## config.mk

```make
export PLATFORM = ihp-sg13g2
export DESIGN_NAME = pipeline_arbiter
export DESIGN_NICKNAME = d
export VERILOG_FILES = /design/src/rtl/arb_pkg.sv /design/src/rtl/rr_arbiter.sv /design/src/rtl/pipeline_arbiter.sv
export SDC_FILE = /design/constraint.sdc
export NUM_CORES = 1
export LEC_CHECK = 0
export BUFFER_PORTS_ARGS = -buffer_cell sg13g2_buf_2
export CORE_MARGIN = 20
export CORE_UTILIZATION = 45
export DETAILED_ROUTE_END_ITERATION = 10
export HOLD_SLACK_MARGIN = 0.06
export PLACE_DENSITY = 0.87
export SYNTH_ARGS = -nofsm -noshare
export SYNTH_HDL_FRONTEND = slang
export SYNTH_SLANG_ARGS = --single-unit
```

## constraint.sdc

```tcl
create_clock -name clk -period 3.4 [get_ports clk]
set_input_delay 0.34 -clock clk [delete_from_list [all_inputs] [get_ports clk]]
set_output_delay 0.34 -clock clk [all_outputs]
set_load 0.02 [all_outputs]
```

## src/rtl/arb_pkg.sv

```systemverilog
// rtl/arb_pkg.sv - shared state encoding and defaults for the pipeline arbiter
package arb_pkg;

  typedef enum logic [1:0] {
    A_IDLE,
    A_ISSUE,
    A_WAIT_OUT,
    A_WAIT_ATTR
  } arb_state_t;

  localparam int N_SRC_DEFAULT   = 4;
  localparam int SRC_IDX_W       = $clog2(N_SRC_DEFAULT);
  localparam int TIMEOUT_DEFAULT = 1024;

endpackage

```

## src/rtl/rr_arbiter.sv

```systemverilog
// rtl/rr_arbiter.sv - combinational round-robin priority encoder
module rr_arbiter #(
  parameter int  N     = 4,
  localparam int IDX_W = $clog2(N)
) (
  input  logic [N-1:0]     req,
  input  logic [IDX_W-1:0] last_grant,
  output logic             any,
  output logic [IDX_W-1:0] grant_idx
);

  // Scan from the source after the last grant, wrapping, first hit wins.
  always_comb begin
    logic [IDX_W-1:0] idx;
    any       = 1'b0;
    grant_idx = '0;
    idx       = '0;
    for (int k = 1; k <= N; k++) begin
      idx = IDX_W'((int'(last_grant) + k) % N);
      if (!any && req[idx]) begin
        any       = 1'b1;
        grant_idx = idx;
      end
    end
  end

endmodule

```

## src/rtl/pipeline_arbiter.sv

```systemverilog
// rtl/pipeline_arbiter.sv - single-transaction arbiter feeding one instrumented pipeline
module pipeline_arbiter
  import arb_pkg::*;
#(
  parameter int  N_SRC   = N_SRC_DEFAULT,
  parameter int  TIMEOUT = TIMEOUT_DEFAULT,
  localparam int IDX_W   = $clog2(N_SRC)
) (
  input  logic                   clk,
  input  logic                   rst_n,
  input  logic [N_SRC-1:0]       src_valid,
  output logic [N_SRC-1:0]       src_ready,
  input  logic [N_SRC-1:0][63:0] src_data,
  input  logic [N_SRC-1:0]       cfg_src_en,
  output logic                   pipe_up_valid,
  input  logic                   pipe_up_ready,
  output logic [63:0]            pipe_up_data,
  input  logic                   pipe_dn_valid,
  output logic                   pipe_dn_ready,
  input  logic [63:0]            pipe_dn_data,
  input  logic                   pipe_attr_valid,
  output logic                   out_valid,
  input  logic                   out_ready,
  output logic [63:0]            out_data,
  output logic [IDX_W-1:0]       out_src,
  output logic                   attr_src_valid,
  output logic [IDX_W-1:0]       attr_src,
  output logic                   busy,
  output logic                   err_timeout,
  output logic [31:0]            txn_count
);

  arb_state_t       state_q, state_d;
  logic [IDX_W-1:0] owner_q, owner_d;
  logic [IDX_W-1:0] last_grant_q, last_grant_d;
  logic [31:0]      wdog_q, wdog_d;
  logic [31:0]      txn_count_q, txn_count_d;
  logic             err_q, err_d;
  logic [N_SRC-1:0] req;
  logic             rr_any;
  logic [IDX_W-1:0] rr_idx;

  assign req = src_valid & cfg_src_en;

  rr_arbiter #(.N(N_SRC)) u_rr (
    .req        (req),
    .last_grant (last_grant_q),
    .any        (rr_any),
    .grant_idx  (rr_idx)
  );

  always_comb begin
    state_d        = state_q;
    owner_d        = owner_q;
    last_grant_d   = last_grant_q;
    wdog_d         = wdog_q;
    txn_count_d    = txn_count_q;
    src_ready      = '0;
    pipe_up_valid  = 1'b0;
    pipe_up_data   = '0;
    pipe_dn_ready  = 1'b0;
    out_valid      = 1'b0;
    out_data       = '0;
    attr_src_valid = 1'b0;
    case (state_q)
      A_IDLE: begin
        if (rr_any) begin
          owner_d = rr_idx;
          wdog_d  = '0;
          state_d = A_ISSUE;
        end
      end
      // Owner is latched, so a late cfg_src_en drop cannot cancel the issue.
      A_ISSUE: begin
        pipe_up_valid      = 1'b1;
        pipe_up_data       = src_data[owner_q];
        src_ready[owner_q] = pipe_up_ready;
        if (pipe_up_ready) begin
          last_grant_d = owner_q;
          state_d      = A_WAIT_OUT;
        end
      end
      A_WAIT_OUT: begin
        wdog_d        = wdog_q + 32'd1;
        out_valid     = pipe_dn_valid;
        out_data      = pipe_dn_data;
        pipe_dn_ready = out_ready;
        if (pipe_dn_valid && out_ready) state_d = A_WAIT_ATTR;
      end
      A_WAIT_ATTR: begin
        wdog_d = wdog_q + 32'd1;
        if (pipe_attr_valid) begin
          attr_src_valid = 1'b1;
          txn_count_d    = txn_count_q + 32'd1;
          state_d        = A_IDLE;
        end
      end
      default: state_d = A_IDLE;
    endcase
    err_d = err_q | (wdog_d == 32'(TIMEOUT));
  end

  always_ff @(posedge clk or negedge rst_n) begin
    if (!rst_n) begin
      state_q      <= A_IDLE;
      owner_q      <= '0;
      last_grant_q <= IDX_W'(N_SRC - 1);
      wdog_q       <= '0;
      txn_count_q  <= '0;
      err_q        <= 1'b0;
    end else begin
      state_q      <= state_d;
      owner_q      <= owner_d;
      last_grant_q <= last_grant_d;
      wdog_q       <= wdog_d;
      txn_count_q  <= txn_count_d;
      err_q        <= err_d;
    end
  end

  assign out_src     = owner_q;
  assign attr_src    = owner_q;
  assign busy        = (state_q != A_IDLE);
  assign err_timeout = err_q;
  assign txn_count   = txn_count_q;

endmodule
```

==> impl_metrics.yaml, run 1 <==
clock_tree:
  root_buffer: "buf_8"
  clk_pin_slew_worst_paths_ps: 30
  hold_buffers: 0
  cts_tree: "done"
  cts_sinks: 71
  cts_max_level: 4
  numCtsBuffers: 17
  cts_setup_buffers: 0
  cts_resized: 0
  cts_buffer_depth: 2
  clock_latency_ps: 290
setup_path:
  reg2reg_to: "err_timeout$_DFF_PN0_"
  r2r_setup_slack_ps: 1410
  crit_path_end_kind: "primary output"
  slowest_delay_ps: 250
  crit_chain: "buf_1 > inv_1 > nor2_1 > buf_1 > buf_1 > buf_1 > buf_1 > and2_1 > buf_2"
  r2r-start: "state_q[1]$_DFFE_PN0P_"
  path_class: "flip-flop to primary output"
  startpoint: "state_q[1]$_DFFE_PN0P_"
  path_common_cell: "buf_1"
  startpoint_type: "flip-flop"
  slowest_stage: "dfrbpq_1"
  worstPathArrival_ps: 1820
  reg2reg_depth: 9
  crit_required_ps: 3060
  cp_max_fo: 8
logic_synthesis:
  netlist_instances: 614
  synth.most_common_cell: "and2_1"
  ys_seq_area_share_pct: 32.9
  netlist_area_mm2: 0.0106
  yosys_most_used_dff: "dfrbpq_1"
  synth.distinct_cells: 34
  syn_nets: 948
  ys_warn_count: 1
  synth_top_cell_area_share_pct: 32.9
  syn-mean-instance-area_um2: 17.2
  synth_top_cells_by_area: "dfrbpq_1, mux4_1, and2_1"
  synth_commonest_cells: "and2_1, dfrbpq_1, mux4_1"
  ys_ff_latch: 71
  synth_top_cell_by_area: "dfrbpq_1"
layout:
  diodes: 0
  seq_area_mm2: 0.00348
  post-route-util_pct: 70.3
  nFillCells: 1043
  syn_to_final_growth_pct: 49.9
  nNetsFinal: 1470
  drive_above_1_share_pct: 46.2
  final_design_area_no_fill_mm2: 0.0159
  multi_input_area_mm2: 0.00645
power_and_ir_drop:
  power_density_mw_per_mm2: 299
  power_uw: 4740
  vdd_ir_drop_max_uv: 3970
  p_sw_share_pct: 32.1
  power_leakage_uw: 0.557
  switchingPower_uw: 1520
  clockPowerShare_pct: 21.1
  combPwrFrac_pct: 51.1
  power_frac_seq_pct: 27.9
  p_int_uw: 3220
grt:
  grt_first_pass_wirelength_mm: 58.9
  grt_overflow_total: 0
  grt_use_total_pct: 14.9
  grt_start_max_net_pins: 17
  antenna_found_initial: 0
  grt_pass1_vias: 6625
min_path:
  min_path_type: "primary input to flip-flop"
  min_from: "pipe_up_ready"
  hold_end: "state_q[1]$_DFFE_PN0P_"
  worstHoldPathCells: 3
flow_run:
  max_cap_violations: 0
detailed_routing:
  initialDrtViolationCount: 523
  drt-metal2-wl_mm: 20.8
  routed-via-count: 6918
  wl_metal3_mm: 19.4
  drt-pass1-iter-count: 4
  drt-total-wl_mm: 43.8
  post_drt_wl_per_cell_um: 38.3
  routed_via_density: 6.05
  drc: 0
  postRouteAntennaNets: 0
  wl_metal4_mm: 3.19
sta:
  post-route-min-period_ps: 2160
  period_share_pct: 63.6
  skew_ps: 5.43
  tightestPinTransition_ps: 425
  slew-limit-headroom_pct: 83.1
  fmax_mhz: 462
  drv_fanout: 1
  timing_hold_violations_final: 0
  slew_violations: 0
  fin_setup_tns_ps: 0
  rsz0062_at_grt: "no"
  finalSetupViolations: 0
placed_design:
  gp_congestion: 0.626
  port-buffer-count: 507
  dpl-instance-area_mm2: 0.0151
  hpwl_mm: 39.2
die:
  n_tap_cell: 0
  coreArea_mm2: 0.0226
  io_pins: 508
  num_rows: 39
  die_area_mm2: 0.0374
  chipWidth_um: 193
  fp.dieH_um: 193
  start_util_pct: 46.9
outcome:
  outcome: "complete, but fails checks"
  violations: "max-fanout violations"
[cell usage in the layout, fill, tap and decap left out, types with 2 or more instances in the layout]
cell type / Yosys / layout
o21ai_1: 32 / 32
nand4_1: 22 / 22
nor4_1: 6 / 6
nor3_1: 9 / 9
dfrbpq_1: 71 / 71
a21oi_1: 7 / 7
buf_16: 1 / 16
inv_1: 19 / 28
buf_1: 54 / 60
nand3_1: 38 / 38
nor2_1: 15 / 15
xor2_1: 15 / 15
a221oi_1: 4 / 4
and3_1: 7 / 7
mux4_1: 65 / 65
a21o_1: 5 / 5
nor2b_1: 4 / 4
or4_1: 2 / 2
a22oi_1: 5 / 5
and4_1: 9 / 9
and2_1: 143 / 143
xnor2_1: 20 / 20
nand2_1: 33 / 33
buf_2: 6 / 507
or2_1: 6 / 6
mux2_1: 7 / 7
[how the worst max path moves through the flow]
stage	end	slack (ps)	depth (start not counted)
2_1_floorplan	pipe_up_data[47]	1580	5
3_3_place_gp	err_timeout$_DFF_PN0_	1590	9
3_5_place_dp	err_timeout$_DFF_PN0_	1450	9
4_1_cts	out_data[53]	1210	9
5_1_grt	out_data[53]	1050	9
6_report	out_data[53]	1240	9
[routing by layer]
metal | track usage [%] | vias to the layer above | part of all wire [%]
Metal1 | - | 3371 | -
Metal2 | 36.2 | 3172 | 48
Metal3 | 22.6 | 361 | 44
Metal4 | 2.07 | 14 | 7.3
Metal5 | 0.427 | - | 0.84
[cells by family (layout without fill, tap and decap cells)]
group                     Yosys count  after routing  synth area share, %
muxes                              73             73                 24.8
and+or+nand+nor                   299            299                 26.4
buffers and inverters              83            612                 6.20
xor gates and xnor gates           35             35                 4.80
DFF                                71             71                 32.9
AOI/OAI and AO/OA                  53             53                 5.00
[stage by stage]
step	hold slack [ps]	cells	setup slack (ps)
floorplan	281	614	1580
detailed placement	281	1117	1450
global route	266	1143	1050
finish	278	1143	1240
global placement	275	1117	1590
CTS	267	1143	1210
[state kept, by name (all words and copies together) (netlist names)]
signal,cells
err_timeout,1
wdog_q,32
txn_count,32
last_grant_q,2
attr_src,2
state_q,2
[area by class of cell]
type / count / area share (%)
clock inverter: 9 / 0.309
multi-input combinational: 460 / 40.7
clock buffer: 17 / 4.72
sequential: 71 / 21.9
timing repair buffer: 567 / 31.7
inverter: 19 / 0.652
[critical path, delay by kind of cell (launching register included)]
| kind | cells | cell delay (ps) |
|---|---|---|
| AND/OR/NAND/NOR | 2 | 300 |
| buffers and inverters | 7 | 990 |
| flip-flops | 1 | 250 |
[power groups by stage]
| stage | Clock [uW] | Sequential [uW] | Combinational (uW) |
|---|---|---|---|
| 2_1_floorplan | 0 | 1320 | 1620 |
| 3_3_place_gp | 0 | 1330 | 2350 |
| 3_5_place_dp | 0 | 1330 | 2400 |
| 4_1_cts | 1010 | 1320 | 2400 |
| 5_1_grt | 1050 | 1330 | 2530 |
| 6_report | 999 | 1320 | 2420 |
No activity file was read; power rests on OpenSTA's default activity.
==> run 2: changes to the inputs <==
--- a/config.mk
+++ b/config.mk
@@ -5,12 +5,13 @@
 export SDC_FILE = /design/constraint.sdc
 export NUM_CORES = 1
 export LEC_CHECK = 0
+export ABC_AREA = 1
 export BUFFER_PORTS_ARGS = -buffer_cell sg13g2_buf_2
 export CORE_MARGIN = 20
-export CORE_UTILIZATION = 45
+export CORE_UTILIZATION = 39
 export DETAILED_ROUTE_END_ITERATION = 10
 export HOLD_SLACK_MARGIN = 0.06
-export PLACE_DENSITY = 0.87
+export PLACE_DENSITY = 0.81
 export SYNTH_ARGS = -nofsm -noshare
 export SYNTH_HDL_FRONTEND = slang
 export SYNTH_SLANG_ARGS = --single-unit
==> constraint.sdc (replaced) <==
create_clock -name clk -period 1.9 [get_ports clk]
set_input_delay 0.19 -clock clk [delete_from_list [all_inputs] [get_ports clk]]
set_output_delay 0.19 -clock clk [all_outputs]
set_load 0.02 [all_outputs]
==> impl_metrics.yaml, run 2 <==
setup_path:
  path_class: "flip-flop to flip-flop"
  cp_max_fo: 6
  startpoint_type: "flip-flop"
  startpoint: "state_q[0]$_DFFE_PN0P_"
  reg2reg_to: "txn_count[27]$_DFFE_PN0P_"
  r2r_setup_slack_ps: 40
  endpoint: "txn_count[27]$_DFFE_PN0P_"
  reg2reg_depth: 12
  worstPathArrival_ps: 2040
  crit_required_ps: 2080
  crit_path_end_kind: "flip-flop"
  r2r-start: "state_q[0]$_DFFE_PN0P_"
logic_synthesis:
  netlist_area_mm2: 0.0102
  ys_warn_count: 1
  synth_top_cells_by_area: "dfrbpq_1, a221oi_1, nand2_1"
  synth.most_common_cell: "inv_1"
  ys_seq_area_share_pct: 34.2
  synth_commonest_cells: "inv_1, nand2_1, nor2_1"
  synth_top_cell_by_area: "dfrbpq_1"
  syn-mean-instance-area_um2: 11.9
  synth.distinct_cells: 25
  netlist_instances: 851
  synth_top_cell_area_share_pct: 34.2
  yosys_most_used_dff: "dfrbpq_1"
  ys_ff_latch: 71
  syn_nets: 1185
sta:
  slew_violations: 0
  skew_ps: 13.5
  finalSetupViolations: 0
  fmax_mhz: 536
  slew-limit-headroom_pct: 90.4
  rsz0062_at_grt: "yes"
  tightestPinTransition_ps: 240
  post-route-min-period_ps: 1860
  timing_hold_violations_final: 0
  drv_fanout: 1
  period_share_pct: 98.1
layout:
  syn_to_final_growth_pct: 58.7
  final_design_area_no_fill_mm2: 0.0161
  final_common_cell: "buf_2"
  nNetsFinal: 1772
  post-route-util_pct: 64.7
  drive_above_1_share_pct: 38.7
  final_cell_mix: "buf_2, inv_1, nand2_1, buf_1, nor2_1"
  diodes: 0
clock_tree:
  numCtsBuffers: 17
  cts_buffer_depth: 2
  root_buffer: "buf_8"
  clock_latency_ps: 300
  clk_pin_slew_worst_paths_ps: 30
  cts_tree: "done"
  cts_sinks: 71
  cts_max_level: 4
grt:
  grt_first_pass_wirelength_mm: 61.4
  grt_use_total_pct: 13.9
  grt_pass1_vias: 7715
  grt_overflow_total: 0
  antenna_found_initial: 0
  grt_start_max_net_pins: 17
die:
  die_area_mm2: 0.0406
  chipWidth_um: 201
  start_util_pct: 40.8
  coreArea_mm2: 0.0249
  fp.dieH_um: 201
  n_tap_cell: 0
  num_rows: 41
  io_pins: 508
power_and_ir_drop:
  power_leakage_uw: 0.664
  power_uw: 8320
  power_density_mw_per_mm2: 516
  vdd_ir_drop_max_uv: 6950
detailed_routing:
  routed_via_density: 5.75
  drt-pass1-iter-count: 4
  routed-via-count: 8337
  drc: 0
  postRouteAntennaNets: 0
  post_drt_wl_per_cell_um: 31.5
  drt-total-wl_mm: 45.8
  initialDrtViolationCount: 511
flow_run:
  max_cap_violations: 0
outcome:
  outcome: "complete, but fails checks"
  violations: "max-fanout violations"
placed_design:
  port-buffer-count: 507
  hpwl_mm: 40.0
  dpl-instance-area_mm2: 0.0151
  gp_congestion: 0.596
min_path:
  min_path_type: "primary input to asynchronous set/reset pin"
-- run 2: power by group --
group	internal (uW)	total (uW)	switching, uW
Combinational	1500	4170	2660
Sequential	2210	2320	109
Clock	1310	1840	528
Total	5020	8320	3300
-- run 2: repair_timing --
| item | in CTS | in global routing |
|---|---|---|
| endpoints found under the hold margin | 0 | 0 |
| gates resized for setup | 4 | 17 |
| setup buffers | 8 | 9 |
| cloned | 0 | 0 |
| pin swaps | 0 | 7 |
| hold buffers | 0 | 0 |
| setup endpoints to repair | 4 | 31 |
-- run 2: kinds of logic (layout without fill, tap and decap cells) --
logic type,count (synthesis),after routing,share of synthesized area (%)
buf+inv,182,782,11.1
simple gates,389,389,31.3
compound gates,189,189,20.5
xor+xnor,20,20,2.86
flops,71,71,34.2
-- run 2: worst max-delay path, cell delays in order, from the launching register on --
cell      delay, ps
dfrbpq_1        190
nand3_1         170
nor2_2          130
nand4_1         160
nor3_2          110
nand4_1         160
nor3_2          110
nand4_1         180
nor3_2          250
buf_1           140
nand3_1          70
nand2_1          40
nand2_1          40
-- run 2: through the flow --
step | hold slack (ps) | cells | worst slack (ps) | TNS (ps)
global placement | 271 | 1402 | 62.5 | 0
CTS | 119 | 1442 | 14.2 | 0
finish | 133 | 1451 | 35.4 | 0
floorplan | 272 | 851 | -123 | -476
detailed placement | 277 | 1402 | -20.0 | -20.0
global route | 111 | 1451 | -125 | -317
-- run 2: final cells by class --
| class | count | area, um2 |
|---|---|---|
| Fill cell | 1348 | 8790 |
| Multi-Input combinational cell | 598 | 5630 |
| Timing Repair Buffer | 618 | 5450 |
| Sequential cell | 71 | 3480 |
| Clock buffer | 23 | 793 |
| Inverter | 132 | 720 |
| Clock inverter | 9 | 49.0 |
-- run 2: worst min path at each step --
stage | start | end | slack, ps | depth (start not counted)
global placement | txn_count[31]$_DFFE_PN0P_ | txn_count[31]$_DFFE_PN0P_ | 270 | 1
finish | rst_n | txn_count[18]$_DFFE_PN0P_ | 130 | 1
CTS | rst_n | txn_count[19]$_DFFE_PN0P_ | 120 | 1
global route | rst_n | txn_count[18]$_DFFE_PN0P_ | 110 | 1
floorplan | wdog_q[31]$_DFF_PN0_ | wdog_q[31]$_DFF_PN0_ | 270 | 1
detailed placement | txn_count[31]$_DFFE_PN0P_ | txn_count[31]$_DFFE_PN0P_ | 280 | 1
-- run 2: per-layer routing --
metal	vias up	track usage (%)	routed length (um)
Metal3	381	20.7	19600
Metal2	3867	34.4	22500
Metal4	26	1.84	3200
Metal1	4063	-	-
Metal5	-	0.481	496
==> run 3: changes to the inputs <==
--- a/config.mk
+++ b/config.mk
@@ -8,10 +8,11 @@
 export ABC_AREA = 1
 export BUFFER_PORTS_ARGS = -buffer_cell sg13g2_buf_2
 export CORE_MARGIN = 20
-export CORE_UTILIZATION = 39
+export CORE_UTILIZATION = 43
 export DETAILED_ROUTE_END_ITERATION = 10
+export GPL_TIMING_DRIVEN = 0
 export HOLD_SLACK_MARGIN = 0.06
-export PLACE_DENSITY = 0.81
+export PLACE_DENSITY = 0.85
 export SYNTH_ARGS = -nofsm -noshare
 export SYNTH_HDL_FRONTEND = slang
 export SYNTH_SLANG_ARGS = --single-unit
==> constraint.sdc (replaced) <==
create_clock -name clk -period 1.92 [get_ports clk]
set_input_delay 0.192 -clock clk [delete_from_list [all_inputs] [get_ports clk]]
set_output_delay 0.192 -clock clk [all_outputs]
set_load 0.02 [all_outputs]
==> impl_metrics.yaml, run 3 (synthesis gave the netlist of run 2 again) <==
outcome:
  outcome: "complete, but fails checks"
  violations: "max-fanout violations"
detailed_routing:
  routed-via-count: 8665
  drt-pass1-iter-count: 5
  drt-total-wl_mm: 48.7
  wl_metal3_mm: 20.0
  drt-metal2-wl_mm: 22.9
  top_layer: "Metal5"
  postRouteAntennaNets: 0
  initialDrtViolationCount: 661
  drc: 0
  post_drt_wl_per_cell_um: 33.1
  routed_via_density: 5.89
  wl_metal4_mm: 4.73
setup_path:
  cp_max_fo: 4
  path_class: "flip-flop to flip-flop"
  reg2reg_to: "txn_count[29]$_DFFE_PN0P_"
  startpoint_type: "flip-flop"
  worstPathArrival_ps: 2080
  r2r_setup_slack_ps: 10
  r2r-start: "state_q[1]$_DFFE_PN0P_"
  startpoint: "state_q[1]$_DFFE_PN0P_"
  reg2reg_depth: 13
  crit_path_end_kind: "flip-flop"
  crit_required_ps: 2090
power_and_ir_drop:
  vdd_ir_drop_max_uv: 13800
  power_leakage_uw: 0.515
  p_int_uw: 5050
  power_density_mw_per_mm2: 516
  combPwrFrac_pct: 51.0
  clockPowerShare_pct: 21.6
  power_frac_seq_pct: 27.4
  switchingPower_uw: 3360
  p_sw_share_pct: 40.0
min_path:
  min_from: "pipe_up_ready"
  min_path_type: "primary input to flip-flop"
  hold_end: "state_q[0]$_DFFE_PN0P_"
  worstHoldPathCells: 4
clock_tree:
  clk_pin_slew_worst_paths_ps: 30
  cts_sinks: 71
  root_buffer: "buf_8"
  cts_max_level: 4
  cts_tree: "done"
  clock_latency_ps: 290
  cts_buffer_depth: 2
  numCtsBuffers: 17
die:
  coreArea_mm2: 0.0226
  io_pins: 508
  n_tap_cell: 0
  start_util_pct: 45.0
  die_area_mm2: 0.0375
  num_rows: 39
  chipWidth_um: 194
  fp.dieH_um: 194
placed_design:
  port-buffer-count: 507
  hpwl_mm: 42.0
  gp_congestion: 0.628
  place_ws_ps: -589
  dpl-instance-area_mm2: 0.0152
layout:
  post-route-util_pct: 72.2
  drive_above_1_share_pct: 39.0
  final_common_cell: "buf_2"
  nNetsFinal: 1791
  diodes: 0
  final_design_area_no_fill_mm2: 0.0163
  syn_to_final_growth_pct: 60.4
  final_cell_mix: "buf_2, inv_1, nand2_1, buf_1, nor2_1"
flow_run:
  max_cap_violations: 0
sta:
  post-route-min-period_ps: 1910
  slew_violations: 0
  timing_hold_violations_final: 0
  fmax_mhz: 523
  finalSetupViolations: 0
  skew_ps: 4.75
  setup_ws_ps: 9.56
  tightestPinTransition_ps: 352
  rsz0062_at_grt: "yes"
  slew-limit-headroom_pct: 85.9
  whs_ps: 134
  period_share_pct: 99.5
  drv_fanout: 1
grt:
  antenna_found_initial: 0
  grt_start_max_net_pins: 17
  grt_first_pass_wirelength_mm: 64.8
  grt_use_total_pct: 16.1
  grt_pass1_vias: 7886
  grt_overflow_total: 0
[run 3: cell types whose count changed in the layout (fill, tap and decap cells not counted), sizes merged]
| cell | change |
|---|---|
| buf | +19 |
[run 3: cell type report]
class	instances	area, um2
Inverter	132	726
Multi-Input combinational cell	598	5630
Buffer	47	352
Timing Repair Buffer	590	5250
Fill cell	1115	6280
Clock buffer	23	793
Sequential cell	71	3490
Clock inverter	9	49.0
[run 3: stage by stage]
stage / setup TNS [ps] / power, uW / std cells
finish: 0 / 8410 / 1470
global route: -472 / 8820 / 1470
CTS: 0 / 8340 / 1458
detailed placement: -4600 / 6480 / 1415
global placement: -4060 / 6210 / 1358
floorplan: -376 / 4600 / 851
[run 3: power groups by stage]
stage	registers (uW)	logic [uW]	clock network, uW
finish	2300	4290	1820
floorplan	2300	2300	0
global placement	2290	3920	0
CTS	2300	4220	1830
detailed placement	2290	4200	0
global route	2320	4600	1890
[run 3: critical path, cell delays in order (launching register included)]
cell      delay [ps]
dfrbpq_2         190
nand3_1          100
buf_4            110
nor2_2            80
nand4_1          150
nor3_2           120
nand4_1          210
nor3_2           160
nand4_1          150
buf_4            120
nor3_2           110
nand3_1          150
nand2_1           80
nand2_1           70
[run 3: how the worst max path moves through the flow]
stage | endpoint | slack [ps] | cells after the start
2_1_floorplan | txn_count[29]$_DFFE_PN0P_ | -100 | 13
6_report | txn_count[29]$_DFFE_PN0P_ | 10 | 13
4_1_cts | pipe_up_data[43] | 10 | 10
3_3_place_gp | txn_count[29]$_DFFE_PN0P_ | -540 | 13
3_5_place_dp | txn_count[29]$_DFFE_PN0P_ | -590 | 13
5_1_grt | txn_count[29]$_DFFE_PN0P_ | -120 | 13
[run 3: repair_timing]
item | 4_1_cts | 5_1_grt
setup endpoints to repair | 48 | 59
pin swaps | 6 | 20
setup buffers | 13 | 13
hold buffers | 0 | 0
gates resized for setup | 18 | 27
hold endpoints to repair | 0 | 0
[run 3: layer usage]
layer   GRT usage, %  up-vias
Metal4          2.63       55
Metal3          23.1      550
Metal2          39.6     3956
Metal5          1.22        -
Metal1             -     4104
